**config.mk**
```make
export PLATFORM = ihp-sg13g2
export DESIGN_NAME = bus_master_port
export DESIGN_NICKNAME = d
export VERILOG_FILES = /design/src/rtl/bus_master_port.sv
export SDC_FILE = /design/constraint.sdc
export NUM_CORES = 1
export LEC_CHECK = 0
export ABC_AREA = 1
export BUFFER_PORTS_ARGS = -buffer_cell sg13g2_buf_2
export CAP_MARGIN = 30
export CORE_MARGIN = 17
export CORE_UTILIZATION = 40
export DETAILED_ROUTE_END_ITERATION = 16
export PLACE_DENSITY = 0.66
export SYNTH_ARGS = -nofsm -noshare
export SYNTH_HDL_FRONTEND = slang
export SYNTH_SLANG_ARGS = --single-unit
```
**constraint.sdc**
```tcl
create_clock -name sys_clk -period 1.25 [get_ports sys_clk]
set_input_delay 0.0625 -clock sys_clk [delete_from_list [all_inputs] [get_ports sys_clk]]
set_output_delay 0.0625 -clock sys_clk [all_outputs]
set_load 0.01 [all_outputs]
```
**src/rtl/bus_master_port.sv**
```systemverilog
// Master-side bus port: takes a parallel command from the core, requests the
// arbiter, presents the slave id serially, then runs a bit-serial address /
// data transfer and reports completion to both the core and the arbiter.
module bus_master_port #(
    parameter int ADDR_WIDTH = 12,
    parameter int DATA_WIDTH = 8,
    parameter int TIMEOUT    = 255
) (
    input  logic                  sys_clk,
    input  logic                  sys_rst_n,
    input  logic                  cmd_valid,
    output logic                  cmd_ready,
    input  logic                  cmd_write,
    input  logic [1:0]            cmd_slave,
    input  logic [ADDR_WIDTH-1:0] cmd_addr,
    input  logic [DATA_WIDTH-1:0] cmd_wdata,
    output logic                  done,
    output logic                  err,
    output logic [DATA_WIDTH-1:0] rd_data,
    output logic                  m_request,
    output logic                  m_slave_sel,
    input  logic                  m_grant,
    input  logic                  arbiter_busy,
    input  logic                  bus_busy,
    output logic                  trans_done,
    output logic                  bus_valid,
    output logic                  bus_data,
    output logic                  bus_mode,
    input  logic                  s_ack,
    input  logic                  s_rvalid,
    input  logic                  s_rdata
);
    localparam int MAX_W = (ADDR_WIDTH > DATA_WIDTH) ? ADDR_WIDTH : DATA_WIDTH;
    localparam int CNT_W = $clog2(MAX_W + 1);
    localparam logic [CNT_W-1:0] ADDR_LAST = CNT_W'(ADDR_WIDTH - 1);
    localparam logic [CNT_W-1:0] DATA_LAST = CNT_W'(DATA_WIDTH - 1);
    // Last count value before the wait state gives up: TIMEOUT cycles in state.
    localparam logic [7:0] TMO_LAST = 8'(TIMEOUT - 1);

    typedef enum logic [3:0] {
        IDLE,
        REQ,
        SSEL1,
        WAIT_GRANT,
        ADDR,
        WDATA,
        ACK_WAIT,
        RWAIT,
        RDATA,
        DONE
    } state_t;

    state_t                  state;
    logic                    mode_q;
    logic [1:0]              slave_q;
    logic [ADDR_WIDTH-1:0]   addr_sh;
    logic [DATA_WIDTH-1:0]   wdata_sh;
    logic [DATA_WIDTH-1:0]   rdata_sh;
    logic [DATA_WIDTH-1:0]   rdata_next;
    logic [CNT_W-1:0]        bit_cnt;
    logic [7:0]              tmo_cnt;
    logic                    err_q;

    // Read bits arrive LSB first, so each new bit enters at the top and slides down.
    assign rdata_next = {s_rdata, rdata_sh[DATA_WIDTH-1:1]};

    // Transfer sequencer: command capture, arbitration handshake, serial shifting.
    always_ff @(posedge sys_clk or negedge sys_rst_n) begin
        if (!sys_rst_n) begin
            state    <= IDLE;
            mode_q   <= 1'b0;
            slave_q  <= 2'b00;
            addr_sh  <= '0;
            wdata_sh <= '0;
            rdata_sh <= '0;
            rd_data  <= '0;
            bit_cnt  <= '0;
            tmo_cnt  <= '0;
            err_q    <= 1'b0;
        end else begin
            case (state)
                IDLE: begin
                    if (cmd_valid) begin
                        mode_q   <= cmd_write;
                        slave_q  <= cmd_slave;
                        addr_sh  <= cmd_addr;
                        wdata_sh <= cmd_wdata;
                        err_q    <= 1'b0;
                        state    <= REQ;
                    end
                end
                REQ: begin
                    if (!arbiter_busy && !bus_busy) state <= SSEL1;
                end
                SSEL1: begin
                    state <= WAIT_GRANT;
                end
                WAIT_GRANT: begin
                    if (m_grant) begin
                        bit_cnt <= '0;
                        state   <= ADDR;
                    end else if (!arbiter_busy && !bus_busy) begin
                        // Lost this round; arbiter is sampling again, so re-present the id.
                        state <= SSEL1;
                    end
                end
                ADDR: begin
                    if (!m_grant) begin
                        err_q <= 1'b1;
                        state <= DONE;
                    end else begin
                        addr_sh <= addr_sh >> 1;
                        if (bit_cnt == ADDR_LAST) begin
                            bit_cnt <= '0;
                            tmo_cnt <= '0;
                            state   <= mode_q ? WDATA : RWAIT;
                        end else begin
                            bit_cnt <= bit_cnt + 1'b1;
                        end
                    end
                end
                WDATA: begin
                    if (!m_grant) begin
                        err_q <= 1'b1;
                        state <= DONE;
                    end else begin
                        wdata_sh <= wdata_sh >> 1;
                        if (bit_cnt == DATA_LAST) begin
                            bit_cnt <= '0;
                            tmo_cnt <= '0;
                            state   <= ACK_WAIT;
                        end else begin
                            bit_cnt <= bit_cnt + 1'b1;
                        end
                    end
                end
                ACK_WAIT: begin
                    if (!m_grant) begin
                        err_q <= 1'b1;
                        state <= DONE;
                    end else if (s_ack) begin
                        err_q <= 1'b0;
                        state <= DONE;
                    end else if (tmo_cnt == TMO_LAST) begin
                        err_q <= 1'b1;
                        state <= DONE;
                    end else begin
                        tmo_cnt <= tmo_cnt + 1'b1;
                    end
                end
                RWAIT: begin
                    if (!m_grant) begin
                        err_q <= 1'b1;
                        state <= DONE;
                    end else if (s_rvalid) begin
                        rdata_sh <= rdata_next;
                        bit_cnt  <= CNT_W'(1);
                        state    <= RDATA;
                    end else if (tmo_cnt == TMO_LAST) begin
                        err_q <= 1'b1;
                        state <= DONE;
                    end else begin
                        tmo_cnt <= tmo_cnt + 1'b1;
                    end
                end
                RDATA: begin
                    if (!m_grant || !s_rvalid) begin
                        // A gap in the read stream leaves rd_data as it was.
                        err_q <= 1'b1;
                        state <= DONE;
                    end else begin
                        rdata_sh <= rdata_next;
                        if (bit_cnt == DATA_LAST) begin
                            rd_data <= rdata_next;
                            err_q   <= 1'b0;
                            state   <= DONE;
                        end else begin
                            bit_cnt <= bit_cnt + 1'b1;
                        end
                    end
                end
                DONE: begin
                    state <= IDLE;
                end
                default: begin
                    state <= IDLE;
                end
            endcase
        end
    end

    // Outputs are pure decodes of the registered state and latched command.
    always_comb begin
        cmd_ready   = 1'b0;
        m_request   = 1'b0;
        m_slave_sel = 1'b0;
        bus_valid   = 1'b0;
        bus_data    = 1'b0;
        bus_mode    = 1'b0;
        done        = 1'b0;
        trans_done  = 1'b0;
        err         = 1'b0;
        case (state)
            IDLE:       cmd_ready = 1'b1;
            REQ: begin
                m_request   = 1'b1;
                m_slave_sel = slave_q[0];
            end
            SSEL1: begin
                m_request   = 1'b1;
                m_slave_sel = slave_q[1];
            end
            WAIT_GRANT: begin
                m_request   = 1'b1;
                m_slave_sel = slave_q[0];
            end
            ADDR: begin
                bus_valid = 1'b1;
                bus_data  = addr_sh[0];
                bus_mode  = mode_q;
            end
            WDATA: begin
                bus_valid = 1'b1;
                bus_data  = wdata_sh[0];
                bus_mode  = mode_q;
            end
            ACK_WAIT, RWAIT, RDATA: bus_mode = mode_q;
            DONE: begin
                bus_mode   = mode_q;
                done       = 1'b1;
                trans_done = 1'b1;
                err        = err_q;
            end
            default: cmd_ready = 1'b0;
        endcase
    end
endmodule

```
# Word-level counts from Yosys, hierarchy flattened
# Cells that the tools add are included.
totals:
  ff_bits: 56
  input_bits: 32
  output_inout_bits: 17
classes:
  n_addsub: 2
  n_eq_ne: 30
  mux: 64
  bitwise_logic: 1
  n_reduce_logical: 26
ops:
  columns: ["operator", "count"]
  rows:
  - ["8-bit 2-to-1 mux", 14]
  - ["4-bit 2-to-1 mux", 23]
  - ["4-bit case mux with 9 select lines", 1]
  - ["8-bit case mux with 2 select lines", 2]
  - ["8-bit case mux with 4 select lines", 1]
  - ["2-bit != test, second input constant", 14]
  - ["12-bit 2-to-1 mux", 2]
  - ["12-bit case mux with 2 select lines", 1]
  - ["4-bit by 3-bit == test with 1-bit output, second input constant", 5]
  - ["4-bit case mux with 5 select lines", 1]
  - ["1-bit 2-to-1 mux", 15]
  - ["4-bit == test, second input constant", 3]
  - ["3-bit != test, second input constant", 4]
  - ["5-bit nonzero test", 2]
  - ["3-bit AND reduction", 3]
  - ["9-bit AND reduction", 1]
  - ["8-bit by 1-bit adder with 8-bit output, second input constant", 1]
  - ["4-bit by 2-bit == test with 1-bit output, second input constant", 2]
  - ["8-bit == test, second input constant", 1]
  - ["4-bit AND reduction", 2]
  - ["8-bit AND reduction", 1]
  - ["2-bit nonzero test", 3]
  - ["6-bit OR reduction", 1]
  - ["1-bit case mux with 5 select lines", 1]
  - ["14 further kinds", 19]

# Longest topological paths before layout
# Gate-level depths: netlist (run 1).
depth:
  word_depth: 5
  mapped_depth: 11
  depth_no_buf: 10

# Worst setup path before layout (run 1)
# No wires, ideal clock.
synth_timing:
  path_kind: "reg-to-reg"
  start: "register state[3]"
  end: "register addr_sh[10]"
  setup_time_ns: 0.126
  t_arrival_ns: 0.979
  t_required_ns: 1.124
  slack_ns: 0.145
  path_stages_with_launch: 10
  path_buffers: 1
  period_less_slack_ns: 1.105
  cell_sequence: "dfrbpq_1 -> inv_16 -> nand2_2 -> nor2_2 -> inv_2 -> nor2_2 -> nor3_2 -> buf_8 -> nand2_1 -> o21ai_1"
synth_between:
  elab_chain_len: 3
  word_cells_on_any_way: 7
synth_rtl:
  columns: ["item", "line", "rtl"]
  rows:
  - ["start, declared", "53", "state_t state;"]
  - ["start signal, assigned", "116", "state <= mode_q ? WDATA : RWAIT;"]
  - ["4-bit by 3-bit == test with 1-bit output / 4-bit zero test (equally long branches)", "81", "case (state)"]
  - ["2-bit != test (no line) / 2-bit nonzero test (equally long branches)", null, null]
  - ["3-bit AND reduction (no line)", null, null]
  - ["end signal, assigned", "86", "addr_sh <= cmd_addr;"]
  - ["end signal, assigned", "112", "addr_sh <= addr_sh >> 1;"]
  - ["end, declared", "56", "logic [ADDR_WIDTH-1:0] addr_sh;"]
# Parallel ways exist; a longest one is shown, timed or not.
# A chain may end at the register's enable or synchronous reset.

# Final worst setup path (run 1)
layout_timing:
  start: "register state[3]"
  end: "output port bus_data"
layout_between:
  elab_chain_len: 2
  word_cells_on_any_way: 3
layout_rtl:
  columns: ["item", "line", "rtl"]
  rows:
  - ["4-bit by 3-bit == test with 1-bit output", "203", "case (state)"]
  - ["1-bit case mux with 2 select lines *", "203", null]
  - ["end, declared", "27", "output logic bus_data,"]
# Mark *: on every way between the ends. The rest lies on a longest branch, timed or not.

==> results of run 1 <==
metrics by stage:
step | setup slack [ps] | power [mW] | cell area (um2) | utilization [%] | std cells
after floorplan | 145 | 4.82 | 6020 | - | 438
after global placement | 53.8 | 5.27 | 6530 | 45.7 | 509
after detailed placement | 14.7 | 5.29 | 6530 | 45.7 | 509
after CTS | 20.8 | 6.03 | 6830 | 47.8 | 532
after global routing | -72.3 | 6.60 | 7120 | 49.8 | 556
final | 37.0 | 6.21 | 7120 | 49.8 | 556
layout make-up:
cell class / instances / area, um2 / area share, %
clock buffers: 9 / 131 / 1.83
clock inverters: 1 / 5.44 / 0.0765
inverters: 45 / 296 / 4.15
multi-input cells: 322 / 2760 / 38.8
flip-flops and latches: 55 / 2700 / 37.9
repair buffers: 124 / 1230 / 17.3
state kept, by name, summed over array words and instances (netlist names):
register  count
addr_sh      12
bit_cnt       4
err_q         1
mode_q        1
rd_data       8
rdata_sh      7
slave_q       2
state         4
tmo_cnt       8
wdata_sh      8
layout by cell type (no fill, tap or decap):
| master | Yosys | routed |
|---|---|---|
| nand2_1 | 124 | 123 |
| buf_2 | 2 | 60 |
| dfrbpq_1 | 55 | 52 |
| o21ai_1 | 48 | 48 |
| nor2_1 | 52 | 45 |
| buf_1 | 3 | 45 |
| inv_1 | 40 | 41 |
| a21oi_1 | 22 | 22 |
| nand3_1 | 18 | 18 |
| nor2_2 | 8 | 15 |
| buf_4 | 2 | 15 |
| nand2b_1 | 14 | 14 |
| nand2_2 | 10 | 11 |
| buf_8 | 8 | 8 |
| nor3_1 | 7 | 6 |
| nor3_2 | 5 | 6 |
| dlygate4sd3_1 | 0 | 5 |
| nor2b_1 | 4 | 4 |
| dfrbpq_2 | 0 | 3 |
| inv_2 | 2 | 2 |
| xnor2_1 | 2 | 2 |
| a21oi_2 | 2 | 2 |
| inv_16 | 1 | 1 |
| inv_8 | 1 | 1 |
| inv_4 | 1 | 1 |
| nor2b_2 | 1 | 1 |
| mux2_1 | 1 | 1 |
| mux2_2 | 1 | 1 |
| nand4_1 | 1 | 1 |
| a21o_1 | 1 | 1 |
| a22oi_1 | 1 | 1 |
critical path, delay by kind of cell, from the launching register on:
family / cells / cell delay, ps
AND/OR/NAND/NOR: 2 / 200
flip-flops: 1 / 190
AO/OA/AOI/OAI: 1 / 100
buffers and inverters: 4 / 410
worst max path at each step:
stage	startpoint	endpoint
after floorplan	state[3]	addr_sh[10]
after global placement	state[1]	rd_data[2]
after detailed placement	state[1]	rd_data[0]
after CTS	state[1]	bus_data
after global routing	state[3]	bus_data
final	state[3]	bus_data
repair_timing:
action / in CTS / in global routing
pin swaps: 2 / 9
hold endpoints to repair: 5 / 0
setup buffers: 8 / 24
setup endpoints to repair: 4 / 43
hold buffers: 5 / 0
gates resized for setup: 6 / 20
cloned: 0 / 0
power groups by stage:
| stage | registers [mW] | clock network, mW | logic, mW |
|---|---|---|---|
| 2_1_floorplan | 3.31 | 0 | 1.52 |
| 3_3_place_gp | 3.35 | 0 | 1.92 |
| 3_5_place_dp | 3.36 | 0 | 1.93 |
| 4_1_cts | 3.32 | 0.684 | 2.03 |
| 5_1_grt | 3.35 | 0.739 | 2.51 |
| 6_report | 3.32 | 0.653 | 2.24 |
routing by layer:
| metal | vias to the layer above | routed length, um | GRT usage, % |
|---|---|---|---|
| Metal1 | 1668 | - | - |
| Metal2 | 1310 | 6350 | 16.0 |
| Metal3 | 55 | 4510 | 9.49 |
| Metal4 | 0 | 320 | 0.0556 |
| Metal5 | - | 0 | 0 |
logic make-up (layout without fill, tap and decap cells):
family	count (synthesis)	after routing	share of synthesized area (%)
and+or+nand+nor	244	244	32.7
DFF	55	55	44.8
muxes	2	2	0.633
buffers and inverters	61	179	9.95
xor gates and xnor gates	2	2	0.483
AOI/OAI and AO/OA	74	74	11.4
==> results.md, run 1 <==
- Fill cells: about 900
- Hold Crit Start: cmd_slave[1]
- Slew margin rel.: between 90% and 100%
- Pins Over Slew Limit: 0
- CP Class: flop to output pin
- Top cells by count, synth: nand2_1, dfrbpq_1, nor2_1
- Post-Syn Nets: 470
- TAP cells: 0
- Unrepaired setup endpoints after global routing: true
- Status: finished clean
- Clk pwr share: between 10% and 20%
- Row cnt: 31
- Tcrit/Tclk final: around 97%
- Max Clock Freq: around 800 MHz
- Syn Std Cell Area: 6020 um2
- Worst-path cell with the longest stage delay: dfrbpq_1
- Routed vias/inst: 5.46
- Final hold slack: 26.7 ps
- Yosys reg bits: between 50 and 60
- Ports: ~50
- Global-route wire length before repair: 17700 um
- Global placer's final weighted congestion: ~0.47
- Net switching fraction of the power: slightly below 30%
- Core region area: 14300 um2
- Routed WL per cell: about 20 um
- Actual slew at the worst max-slew pin: 216 ps
- Hold crit path type: input port to flop
- Main synth FF type: dfrbpq_1
- Most frequent cell after synthesis: nand2_1
- CTS tree: done
- Number of CTS-inserted buffers: 9
- Detail Route Antenna Nets: 0
- Fin Setup TNS: 0 ps
- Critical path, cell by cell: buf_8 -> nor2_2 -> nand3_1 -> buf_2 -> buf_8 -> o21ai_1 -> buf_2
- DRC errors left: 0
- Critical Path End Type: output pin
- Cell-internal power: 4.40 mW
- Worst Hold End: slave_q[1]
- Final Hold Viols: 0
- Peak supply drop: ~13000 uV
- Leakage: around 480 nW
- Vias in the first global route: around 3000
- Die X-Extent: between 150 and 200 um
- Vias: about 3000
- Worst Path Required: 1190 ps
- Gate Count Post-Synth: roughly 440
- Chip height: roughly 160 um
- Reg2reg end: bit_cnt[2]
- H-tree depth reported by CTS: 3
- Worst EP arrival: 1150 ps
- Psw: between 1.5 and 2 mW
- Min Tclk post-route: approximately 1200 ps
- Delay of the slowest critical-path stage: approximately 190 ps
- Max-fanout violation count: 0
- Worst Reg-to-Reg Cells: 11
- Share of cells above drive strength 1: a little under a quarter
- WL final: approximately 11000 um
- Synth-to-Final Area Change: 18.3%
- Port Buf Inserts: 48
- R2r setup slk: ~50 ps
- Largest cells by area after synthesis: dfrbpq_1, nand2_1, o21ai_1, nor2_1, inv_1
- Number of library cell types mapped by synthesis: 30
- Initial antenna violation count: 0
- MaxCap Viol Count: 0
- Combinational Power Share: a little over a third
- Register share of total power: a little over half
- PwrDens: around 870 nW/um2
- Crit start category: flop
- Critical path peak fanout: 4
- Yosys top cell by area: dfrbpq_1
- Yosys warnings: 1
- Clk pin slew, worst setup/hold paths: 60 ps
- Full die area: about 25000 um2
- Share of Yosys cell area claimed by the top area cell type: roughly 45%
- First drt pass iteration count: 4
- Clock root buffer: buf_4
- CTS Buffer Depth: 2
- Clock Skew: 9.73 ps
- Nets: 589
- Detailed placement HPWL: between 8000 and 9000 um
- Final setup viols: 0
- Sink Count: 55
- Worst skew pair latency: 240 ps
- Drt initial violations: around 220
- Hold path depth: 2
- Pin count of the biggest net entering global routing: 9
- ANT cells: 0
- Total track usage: under 10%
- Initial Util: 42.1%
- Mean post-synth cell area: roughly 14 um2
- Reg-to-Reg Start: state[3]
- Global route total overflow: 0
- Seq/Total Area, Yosys: 44.8%
(Power assumes the default switching activity.)
==> inputs of run 2 (changes only) <==
--- a/config.mk
+++ b/config.mk
@@ -12,6 +12,7 @@
 export CORE_UTILIZATION = 40
 export DETAILED_ROUTE_END_ITERATION = 16
 export PLACE_DENSITY = 0.66
+export RECOVER_POWER = 100
 export SYNTH_ARGS = -nofsm -noshare
 export SYNTH_HDL_FRONTEND = slang
 export SYNTH_SLANG_ARGS = --single-unit
==> run 2 against run 1 <==
Effect of this change: via count increased by 0.56%; largest cell class unchanged; critical endpoint unchanged; design area is 0.48% lower; combinational power about the same; largest power group unchanged; clock skew grew 1.0 ps; die area unchanged; register-to-register slack hardly changed; fmax grew 0.14%; global-route usage unchanged; routed wire length up 0.36%; flip-flop and latch count did not move.
==> results.md, run 2 (synthesis gave the netlist of run 1 again) <==
- Status: finished clean
- Initial antenna violation count: 0
- Finished Layout Cells: ~560
- WL final: ~11000 um
- Fill cells: 896
- Commonest non-fill, non-tap cell in the layout: nand2_1
- Die X-Extent: roughly 160 um
- Hold Crit Start: cmd_slave[1]
- CTS Buffer Depth: 2
- Clock root buffer: buf_4
- TAP cells: 0
- Fin Setup TNS: 0 ps
- Chip height: between 150 and 200 um
- Global route total overflow: 0
- Commonest non-fill, non-tap cells in the layout: nand2_1, buf_1, dfrbpq_1, o21ai_1, nor2_1
- Min Tclk post-route: roughly 1200 ps
- DRC errors left: 0
- Drt initial violations: 230
- Hold path depth: 2
- Pre-CTS setup slack: about 15 ps
- Worst EP arrival: about 1200 ps
- Delay of the slowest critical-path stage: ~190 ps
- Worst-path cell with the longest stage delay: dfrbpq_1
- Critical path peak fanout: 4
- Total track usage: between 6 and 7%
- Biggest register: addr_sh
- Worst skew pair latency: 250 ps
- Cells after DPL: around 510
- Nets: between 500 and 600
- Row cnt: 31
- Worst Reg-to-Reg Cells: 11
- Leakage: around 480 nW
- MaxCap Viol Count: 0
- H-tree depth reported by CTS: 3
- Routed WL per cell: just over 20 um
- Peak supply drop: approximately 14000 uV
- ANT cells: 0
- Clk pin slew, worst setup/hold paths: about 60 ps
- First drt pass iteration count: 4
- Final setup viols: 0
- Reg2reg end: bit_cnt[2]
- Detail Route Antenna Nets: 0
- Share of cells above drive strength 1: 19.6%
- Port Buf Inserts: 48
- Max-fanout violation count: 0
- Initial Util: between 40% and 50%
- Pin count of the biggest net entering global routing: 9
- Max reg flops: 12
- PwrDens: roughly 870 nW/um2
- Slew margin rel.: between 90% and 100%
- Final Hold Viols: 0
- Pins Over Slew Limit: 0
- Crit start category: flop
- Worst Path Required: 1190 ps
- CTS tree: done
- R2r setup slk: roughly 50 ps
- Synth-to-Final Area Change: 17.8%
- Unrepaired setup endpoints after global routing: true
- Actual slew at the worst max-slew pin: 216 ps
- Global placer's final weighted congestion: 0.474
- Ports: between 40 and 50
- CP Class: flop to output pin
- Setup ws final: between 30 and 40 ps
- Full die area: around 25000 um2
- Critical Path End Type: output pin
- Reg-to-Reg Start: state[3]
- Pwr Total: 6.20 mW
- Tcrit/Tclk final: between 90% and 100%
- Critical path, cell by cell: buf_8 -> nor2_2 -> nand3_1 -> buf_2 -> buf_8 -> o21ai_1 -> buf_2
- Vias: approximately 3000
- Global-route wire length before repair: 17700 um
- Worst Hold End: slave_q[1]
- Vias in the first global route: ~3000
- Detailed placement HPWL: around 8400 um
- Number of CTS-inserted buffers: 9
- Final hold slack: between 20 and 30 ps
- Clock Skew: ~11 ps
- Sink Count: 55
- Routed vias/inst: roughly 5.5
- Core region area: between 10000 and 15000 um2
- Hold crit path type: input port to flop
- Max Clock Freq: 826 MHz
[run 2: cell type report]
cell class | count | area (um2) | share of cell area (%)
clock buffer | 9 | 131 | 1.84
clock inverter | 1 | 5.44 | 0.0768
inverter | 45 | 296 | 4.17
multi-input combinational | 322 | 2760 | 38.9
sequential | 55 | 2700 | 38.1
timing repair buffer | 124 | 1200 | 16.9
[run 2: critical path, delay by kind of cell (launching register included)]
kind / cells / cell delay, ps
simple gates: 2 / 200
buf+inv: 4 / 410
compound gates: 1 / 100
flops: 1 / 190
[run 2: worst max-delay path by stage]
stage	startpoint	end	cells after the start
5_1_grt	state[3]	bus_data	7
3_3_place_gp	state[1]	rd_data[2]	8
2_1_floorplan	state[3]	addr_sh[10]	9
3_5_place_dp	state[1]	rd_data[0]	8
6_report	state[3]	bus_data	7
4_1_cts	state[1]	bus_data	7
[run 2: layer usage]
layer / routed length (um) / GRT usage [%]
Metal5: 12 / 0
Metal2: 6350 / 16.0
Metal4: 296 / 0.0556
Metal3: 4560 / 9.49
[run 2: stage by stage]
stage / instance area, um2 / util [%]
2_1_floorplan: 6020 / -
3_3_place_gp: 6530 / 45.7
3_5_place_dp: 6530 / 45.7
4_1_cts: 6830 / 47.8
5_1_grt: 7090 / 49.6
6_report: 7090 / 49.6
[run 2: timing repair]
action	4_1_cts	5_1_grt
hold buffers	5	0
setup buffers	8	24
hold endpoints to repair	5	0
pin swaps	2	9
endpoints found under the setup margin	4	43
gates resized for setup	6	20
[run 2: power by group]
part	switching [mW]	internal (mW)
Clock	0.384	0.268
Combinational	1.25	0.978
Sequential	0.173	3.15
==> inputs of run 3 (changes only) <==
--- a/config.mk
+++ b/config.mk
@@ -5,13 +5,12 @@
 export SDC_FILE = /design/constraint.sdc
 export NUM_CORES = 1
 export LEC_CHECK = 0
-export ABC_AREA = 1
 export BUFFER_PORTS_ARGS = -buffer_cell sg13g2_buf_2
 export CAP_MARGIN = 30
 export CORE_MARGIN = 17
 export CORE_UTILIZATION = 40
 export DETAILED_ROUTE_END_ITERATION = 16
-export PLACE_DENSITY = 0.66
+export PLACE_DENSITY = 0.67
 export RECOVER_POWER = 100
 export SYNTH_ARGS = -nofsm -noshare
 export SYNTH_HDL_FRONTEND = slang
==> run 3 against run 2 <==
Effect of this change: clock power down 3.2%; die area down 3.0%; fmax up 5.3%; largest cell class unchanged.
==> results.md, run 3 <==
- Full die area: between 20000 and 25000 um2
- Net switching fraction of the power: ~27%
- Ports: between 40 and 50
- H-tree depth reported by CTS: 3
- Global placer's final weighted congestion: 0.502
- Routed vias/inst: ~6
- Design area: 6520 um2
- Final Hold Viols: 0
- Pwr Total: ~6.0 mW
- Max reg flops: 12
- Detail Route Antenna Nets: 0
- Final setup viols: 0
- Max-fanout violation count: 0
- Critical path, cell by cell: buf_2 -> mux2_2 -> nor2_2 -> nand3_1 -> or4_1 -> nand3_1
- MaxCap Viol Count: 0
- WL final: slightly above 10000 um
- CTS tree: done
- Critical path peak fanout: 6
- Gate Count Post-Synth: 321
- TAP cells: 0
- Yosys reg bits: 55
- Family with the most delay on the worst path: simple AND/OR/NAND/NOR gates
- Max Clock Freq: 869 MHz
- CP Class: flop to flop
- Main synth FF type: dfrbpq_1
- Sink Count: 55
- Drt initial violations: about 120
- Yosys warnings: 1
- Pre-CTS setup slack: approximately 45 ps
- R2r setup slk: 100 ps
- Cell-internal power: between 4 and 5 mW
- Actual slew at the worst max-slew pin: about 240 ps
- Row cnt: 31
- Worst Path Required: approximately 1400 ps
- Post-synthesis simple-gate area fraction: approximately 20%
- Clock root buffer: buf_4
- Vias: ~2500
- Global-route wire length before repair: roughly 17000 um
- Number of CTS-inserted buffers: 9
- Worst skew pair latency: around 240 ps
- Most frequent cell after synthesis: mux2_1
- Commonest non-fill, non-tap cell in the layout: mux2_1
- Routed WL per cell: about 25 um
- Hold crit path type: input port to flop
- CTS Buffer Depth: 2
- Worst-path cell with the longest stage delay: mux2_2
- Register area: about 2700 um2
- Initial antenna violation count: 0
- Worst EP arrival: 1280 ps
- Setup ws final: between 90 and 100 ps
- Main combinational cell family by area after synthesis: simple AND/OR/NAND/NOR gates
- Share of Yosys cell area claimed by the top area cell type: 46.6%
- Largest cells by area after synthesis: dfrbpq_1, mux2_1, o21ai_1, a21oi_1, nand2_1
- Multi-input gate area: between 2000 and 3000 um2
- Metal4 Wirelength: 213 um
- Register share of total power: 56.9%
- Metal3 wire length: approximately 4500 um
- ANT cells: 0
- Clk pwr share: between 10% and 20%
- Slew margin rel.: ~90%
- Hold path depth: 2
- Fin Setup TNS: 0 ps
- DRC errors left: 0
- Pin count of the biggest net entering global routing: 9
- Combinational Power Share: between 30% and 40%
- Detailed placement HPWL: 8120 um
- Pins Over Slew Limit: 0
- Fill cells: 875
- Synth-to-Final Area Change: 12.6%
- Delay of the slowest critical-path stage: 240 ps
- Bufs and invs on worst path: 1
- Vias in the first global route: around 2700
- Xor/xnor share of the synthesized area: 0%
- Tcrit/Tclk final: 92.0%
- Port Buf Inserts: between 40 and 50
- Total track usage: ~6%
- Compound-Gate Fraction of Synth Area: under 10%
- Share of cells above drive strength 1: about 16%
- Core Util, Final: 46.4%
- First drt pass iteration count: 4
- Unrepaired setup endpoints after global routing: false
- Core region area: 14100 um2
- Mean post-synth cell area: 18.0 um2
- PwrDens: 915 nW/um2
- Crit start category: flop
- Seq/Total Area, Yosys: between 40% and 50%
- Clk pin slew, worst setup/hold paths: 60 ps
- Proportion of synthesized area in mux cells: 18.5%
- Worst Reg-to-Reg Cells: 6
- Yosys top cell by area: dfrbpq_1
- Post-Syn Nets: 353
- Number of library cell types mapped by synthesis: 33
- Commonest non-fill, non-tap cells in the layout: mux2_1, buf_1, dfrbpq_1, buf_2, nand2_1
- Status: finished clean
- CP Depth: 6
- Wl on Metal2: 5410 um
- Die X-Extent: 154 um
- Most used cell, CP: nand3_1
- Chip height: roughly 150 um
- Top cells by count, synth: mux2_1, dfrbpq_1, nand2_1
- Min Tclk post-route: 1150 ps
- Nets: around 450
- Psw: between 1.5 and 2 mW
- Clock Skew: roughly 14 ps
- Biggest register: addr_sh
- Dpl cell area: ~6300 um2
- Peak supply drop: between 10000 and 15000 uV
- Syn Std Cell Area: around 5800 um2
- Initial Util: 41.2%
- Leakage: just under 500 nW
- Critical Path End Type: flop
- Global route total overflow: 0
-- run 3: final cells by class --
cell class | count | share of cell area [%]
Clock buffer | 9 | 2.00
Clock inverter | 1 | 0.0835
Inverter | 11 | 0.918
Multi-Input combinational cell | 237 | 42.4
Sequential cell | 55 | 41.4
Timing Repair Buffer | 99 | 13.2
-- run 3: what timing repair did --
action	CTS	global route
setup buffers	0	3
endpoints found under the hold margin	2	2
gates resized for setup	0	5
hold buffers	2	2
endpoints found under the setup margin	0	25
-- run 3: power groups by stage --
| stage | sequential (mW) | combinational, mW | clock, mW |
|---|---|---|---|
| final | 3.40 | 1.94 | 0.632 |
| after global placement | 3.42 | 1.88 | 0 |
| after CTS | 3.40 | 1.93 | 0.661 |
| after floorplan | 3.34 | 1.52 | 0 |
| after global routing | 3.46 | 2.16 | 0.735 |
| after detailed placement | 3.43 | 1.92 | 0 |
-- run 3: stage by stage --
step / hold WS, ps / cells
5_1_grt: 0.545 / 412
4_1_cts: 6.49 / 407
6_report: 22.8 / 412
3_5_place_dp: 247 / 395
3_3_place_gp: 236 / 395
2_1_floorplan: 160 / 321
-- run 3: final timing paths --
kind / endpoint / start
max: tmo_cnt[3] / state[0]
min in group asynchronous: rdata_sh[1] / sys_rst_n
max reg2reg: tmo_cnt[3] / state[0]
min reg2reg: wdata_sh[7] / wdata_sh[7]
max in group asynchronous: tmo_cnt[7] / sys_rst_n
min: mode_q / cmd_write
-- run 3: routing by layer --
layer	part of all wire (%)	track usage [%]
Metal2	53	14.7
Metal3	44	10.0
Metal4	2.1	0
Metal5	0.52	0
-- run 3: cell families (layout without fill, tap and decap cells) --
logic type	after synthesis	in the layout
multiplexers	59	59
flip-flops	55	55
AND/OR/NAND/NOR	123	123
AO/OA/AOI/OAI	55	55
buffers and inverters	29	120
